[config.mk]
export PLATFORM = asap7
export DESIGN_NAME = register_file
export DESIGN_NICKNAME = d
export VERILOG_FILES = /design/src/rtl/register_file.sv
export SDC_FILE = /design/constraint.sdc
export NUM_CORES = 2
export LEC_CHECK = 0
export BUFFER_PORTS_ARGS = -buffer_cell BUFx3_ASAP7_75t_R
export CAP_MARGIN = 20
export CORE_AREA = 1 1 47.9 48.1
export CORNER = TC
export CTS_BUF_LIST = BUFx16f_ASAP7_75t_R
export CTS_CLUSTER_SIZE = 10
export DETAILED_ROUTE_END_ITERATION = 12
export DIE_AREA = 0 0 48.9 49.1
export GPL_ROUTABILITY_DRIVEN = 0
export PLACE_DENSITY_LB_ADDON = 0.2
export SLEW_MARGIN = 30
export SYNTH_ARGS = -nofsm -noshare
export SYNTH_HDL_FRONTEND = slang
export SYNTH_SLANG_ARGS = --single-unit
[constraint.sdc]
# times in ps, capacitances in fF
create_clock -name clk -period 8470 [get_ports clk]
set_input_delay 423.5 -clock clk [delete_from_list [all_inputs] [get_ports clk]]
set_output_delay 423.5 -clock clk [all_outputs]
set_load 5 [all_outputs]
[src/rtl/register_file.sv]
// -----------------------------------------------------------------------------
// register_file
//
// MIPS general-purpose register file: 2**ADDR_WIDTH entries of DATA_WIDTH bits.
// It takes one write per clock from write-back and serves two combinational
// read ports for decode plus one debug read port. Register 0 is hardwired to
// zero. Registers 28 ($gp) and 29 ($sp) reset to GP_RESET and SP_RESET.
//
// Ports:
//   clk        - single clock, state updates on the rising edge
//   reset      - asynchronous, active-high reset
//   RegWrite   - write enable
//   WriteReg   - destination register number
//   WriteData  - write-back value
//   ReadReg1/2 - source register numbers (rs / rt)
//   ReadData1/2- combinational read data
//   DebugReg   - debug observation register number
//   DebugData  - stored contents of DebugReg (never bypassed)
//   WriteCount - number of committed writes since reset (wraps)
//
// Build option:
//   REGFILE_BYPASS_EN - when defined, a read port addressing the register
//                       being written in the same cycle returns WriteData
//                       (write-before-read). When undefined, reads always
//                       return the stored entry.
// -----------------------------------------------------------------------------
module register_file #(
    parameter int                    DATA_WIDTH = 32,
    parameter int                    ADDR_WIDTH = 5,
    parameter logic [DATA_WIDTH-1:0] SP_RESET   = 32'h7FFF_EFFC,
    parameter logic [DATA_WIDTH-1:0] GP_RESET   = 32'h1000_8000
) (
    input  logic                  clk,
    input  logic                  reset,
    input  logic                  RegWrite,
    input  logic [ADDR_WIDTH-1:0] WriteReg,
    input  logic [DATA_WIDTH-1:0] WriteData,
    input  logic [ADDR_WIDTH-1:0] ReadReg1,
    input  logic [ADDR_WIDTH-1:0] ReadReg2,
    output logic [DATA_WIDTH-1:0] ReadData1,
    output logic [DATA_WIDTH-1:0] ReadData2,
    input  logic [ADDR_WIDTH-1:0] DebugReg,
    output logic [DATA_WIDTH-1:0] DebugData,
    output logic [DATA_WIDTH-1:0] WriteCount
);

    localparam int unsigned NUM_REGS = 2 ** ADDR_WIDTH;
    localparam int unsigned GP_IDX   = 28;
    localparam int unsigned SP_IDX   = 29;

    logic [DATA_WIDTH-1:0] regs_q [NUM_REGS];
    logic [DATA_WIDTH-1:0] count_q;
    logic [DATA_WIDTH-1:0] count_d;
    logic                  wr_en;

    // Writes to register 0 are dropped entirely, including the count.
    assign wr_en   = RegWrite && (WriteReg != '0);
    assign count_d = wr_en ? count_q + DATA_WIDTH'(1) : count_q;

    always_ff @(posedge clk or posedge reset) begin
        if (reset) begin
            for (int unsigned i = 0; i < NUM_REGS; i++) begin
                if (i == GP_IDX)
                    regs_q[i] <= GP_RESET;
                else if (i == SP_IDX)
                    regs_q[i] <= SP_RESET;
                else
                    regs_q[i] <= '0;
            end
            count_q <= '0;
        end else begin
            if (wr_en)
                regs_q[WriteReg] <= WriteData;
            count_q <= count_d;
        end
    end

    always_comb begin
        ReadData1 = (ReadReg1 == '0) ? '0 : regs_q[ReadReg1];
        ReadData2 = (ReadReg2 == '0) ? '0 : regs_q[ReadReg2];
`ifdef REGFILE_BYPASS_EN
        // wr_en already excludes register 0, so the zero forcing above holds.
        if (wr_en && (ReadReg1 == WriteReg))
            ReadData1 = WriteData;
        if (wr_en && (ReadReg2 == WriteReg))
            ReadData2 = WriteData;
`endif
        DebugData = (DebugReg == '0) ? '0 : regs_q[DebugReg];
    end

    assign WriteCount = count_q;

endmodule

==> run_results.csv <==
group,metric,value,unit
yosys,synth-xor-area-share,0.00402,
yosys,syn_area,1090,µm²
global_route,grt_usage,0.196,
yosys,synth_cell_type_count,28,
power_and_ir_drop,p_per_area,474,nW/µm²
global_route,grt_pass1_vias,77600,
clocking,clockBufferDepth,3,
critical_path,crit_fanout,75,
sta,worst_pin_slew,287,ps
clocking,numCtsBuffers,112,
yosys,yosysWarnings,1,
critical_path,start_kind,"input port",
die,dieArea,2400,µm²
global_route,grt_pass1_wl,55500,µm
critical_path,crit_path_end,"ReadData1[6]",
routing,drt-initial-drc-count,3399,
yosys,yosysSeqAreaShare,0.356,
clocking,cts_tree,"built",
clocking,cts_resized,0,
yosys,ys_ff_latch,1024,
critical_path,reg2regPathDepth,6,
clocking,clock-root-buffer,"BUFx16f",
final_layout,layout-drive-gt1-share,0.354,
critical_path,crit_start,"ReadReg1[0]",
global_route,overflow,0,
die,start_util,0.496,
flow_run,cap_violations,0,
sta,finalCriticalPeriod,1632,ps
final_layout,antenna_cells,0,
routing,drc,0,
yosys,synth.top_cells.by_area,"DFFASRHQNx1 (36%), NAND2x1 (15%), OA211x2 (14%)",
clocking,cts.htree.levels,3,
placed_design,portBuffers,182,
die,die_w,48.9,µm
routing,wl_m3,19700,µm
routing,drtPass1Iterations,7,
critical_path,rrSetupSlack,8104,ps
sta,finalSetupTns,0,ps
yosys,synth_top_cell_area_share,0.356,
critical_path,crit_arrival,1209,ps
clocking,clkLatencyLatePin,108,ps
clocking,clk_pin_slew,11,ps
sta,fmax,613,MHz
yosys,avgSynthCellArea,0.125,µm²
sta,slew_violations,0,
sta,holdWs,66.4,ps
die,rows,174,
die,die_h,49.1,µm
routing,wl_m4,8330,µm
min_path,hold_path.class,"reg2reg",
global_route,grt_max_degree,148,
critical_path,endpoint_kind,"output port",
yosys,synthAdderAreaFrac,0,
sta,relSlewSlack,0.105,
placed_design,dp_hpwl,23400,µm
critical_path,worst_ep_required_time,8047,ps
yosys,synth_flop_cell,"DFFASRHQNx1",
yosys,synth_compound_area_frac,0.342,
sta,finalSetupViolCount,0,
routing,drt-m2-wl,11300,µm
clocking,cts.sinks,1024,
yosys,syn_inst,8718,
sta,min_period_over_period,0.193,
die,io_pins,183,
yosys,synth_top_area_cell,"DFFASRHQNx1",
yosys,yosys.area_share.simple,0.210,
clocking,postCtsSetupRepairBufs,0,
sta,rsz0062_at_grt,"false",
final_layout,fin_nets,9390,
routing,ant_nets,0,
routing,vias_per_cell,9.89,
die,core,2200,µm²
critical_path,rr_endpoint,"WriteCount[28]",
clocking,postCtsHoldBufs,0,
critical_path,path_class,"in2out",
routing,routed_wl,41200,µm
final_layout,final_cell_mix,"NAND2x1 (1857), OA211x2 (1282), OA21x2 (1255)",
min_path,min_path_cells,2,
yosys,synth_comb_area_leader,"compound AO/OA/AOI/OAI gates",
sta,fin_skew,6.60,ps
critical_path,r2r-start,"WriteCount[4]",
power_and_ir_drop,irDropWorstVdd,253,µV
routing,wire_per_inst,4.21,µm
sta,final-hold-violation-count,0,
yosys,async_flop_share,1.00,
final_layout,area_growth,7.18,%
run_status,status,"complete, no violations",
final_layout,final_common_cell,"NAND2x1",
power_and_ir_drop,leakage,855,nW
routing,vias,96700,
where the power goes:
group	internal (mW)	switching [mW]
sequential	0.172	0.0309
combinational	0.103	0.0934
clock	0.0913	0.0632
registers in the layout, summed over array words and instances, names as in the netlist:
register,flops
WriteCount,32
regs_q,992
through the flow:
step | setup slack, ps | util | instance area (µm²) | instances | power [mW]
CTS | 6911 | 0.526 | 1160 | 9737 | 0.548
floorplan | 4120 | - | 1140 | 9741 | 0.376
detailed placement | 6914 | 0.508 | 1120 | 9617 | 0.396
finish | 6838 | 0.531 | 1170 | 9777 | 0.555
global placement | 6911 | 0.506 | 1110 | 9596 | 0.393
global route | 6847 | 0.531 | 1170 | 9777 | 0.566
cells in the mapped netlist (2+ instances only):
cell type / n
NAND2x1: 1857
OA211x2: 1282
OA21x2: 1255
DFFASRHQNx1: 1024
BUFx2: 924
AO21x1: 788
INVx1: 651
OR3x1: 243
OR4x1: 206
AND2x2: 95
AND3x1: 76
NOR2x1: 64
AO221x1: 60
AO33x2: 48
OR2x2: 36
XNOR2x2: 23
AO22x1: 21
AO31x2: 20
AO32x1: 15
BUFx3: 10
OAI21x1: 5
OR5x1: 4
XNOR2x1: 4
AOI211x1: 2
AOI22x1: 2
critical path: stages:
cell and delay [ps]:
BUFx12 24, BUFx3 107, BUFx3 116, BUFx3 98
BUFx3 100, NAND2x1 18, OA211x2 42, OA21x2 26
OR4x1 35, AND3x1 23, OR2x2 31, BUFx3 27
kinds of logic (layout without fill, tap and decap cells):
family,count (synthesis),in the layout
AO/OA/AOI/OAI,3499,3499
AND/OR/NAND/NOR,2582,2582
buffers and inverters,1585,1185
flip-flops,1024,1024
XOR/XNOR,27,27
other,1,1024
worst min-delay path by stage:
stage,start,endpoint,slack (ps)
after floorplan,WriteCount[12],WriteCount[12],67
after global placement,WriteCount[31],WriteCount[31],67
after detailed placement,WriteCount[31],WriteCount[31],67
after CTS,WriteCount[31],WriteCount[31],67
after global routing,WriteCount[31],WriteCount[31],71
final,WriteCount[31],WriteCount[31],66
area by class of cell:
cell class	count	area, µm²
Inverter	651	28.8
Timing Repair Buffer	414	50.0
Tap cell	436	12.7
Multi-Input combinational cell	6108	606
Clock buffer	112	35.9
Fill cell	11500	1030
Tie cell	1024	44.8
Clock inverter	8	2.87
Sequential cell	1024	388
metal layers:
| layer | global-route usage | part of all wire | up-vias |
|---|---|---|---|
| M1 | - | - | 30600 |
| M2 | 0.423 | 0.28 | 53600 |
| M3 | 0.399 | 0.48 | 11200 |
| M4 | 0.0939 | 0.20 | 1248 |
| M5 | 0.0491 | 0.041 | 81 |
| M6 | 0.000847 | 0.0018 | 16 |
| M7 | 0.000730 | 0.00068 | - |
Note: power is estimated with default switching activity, not from simulation.
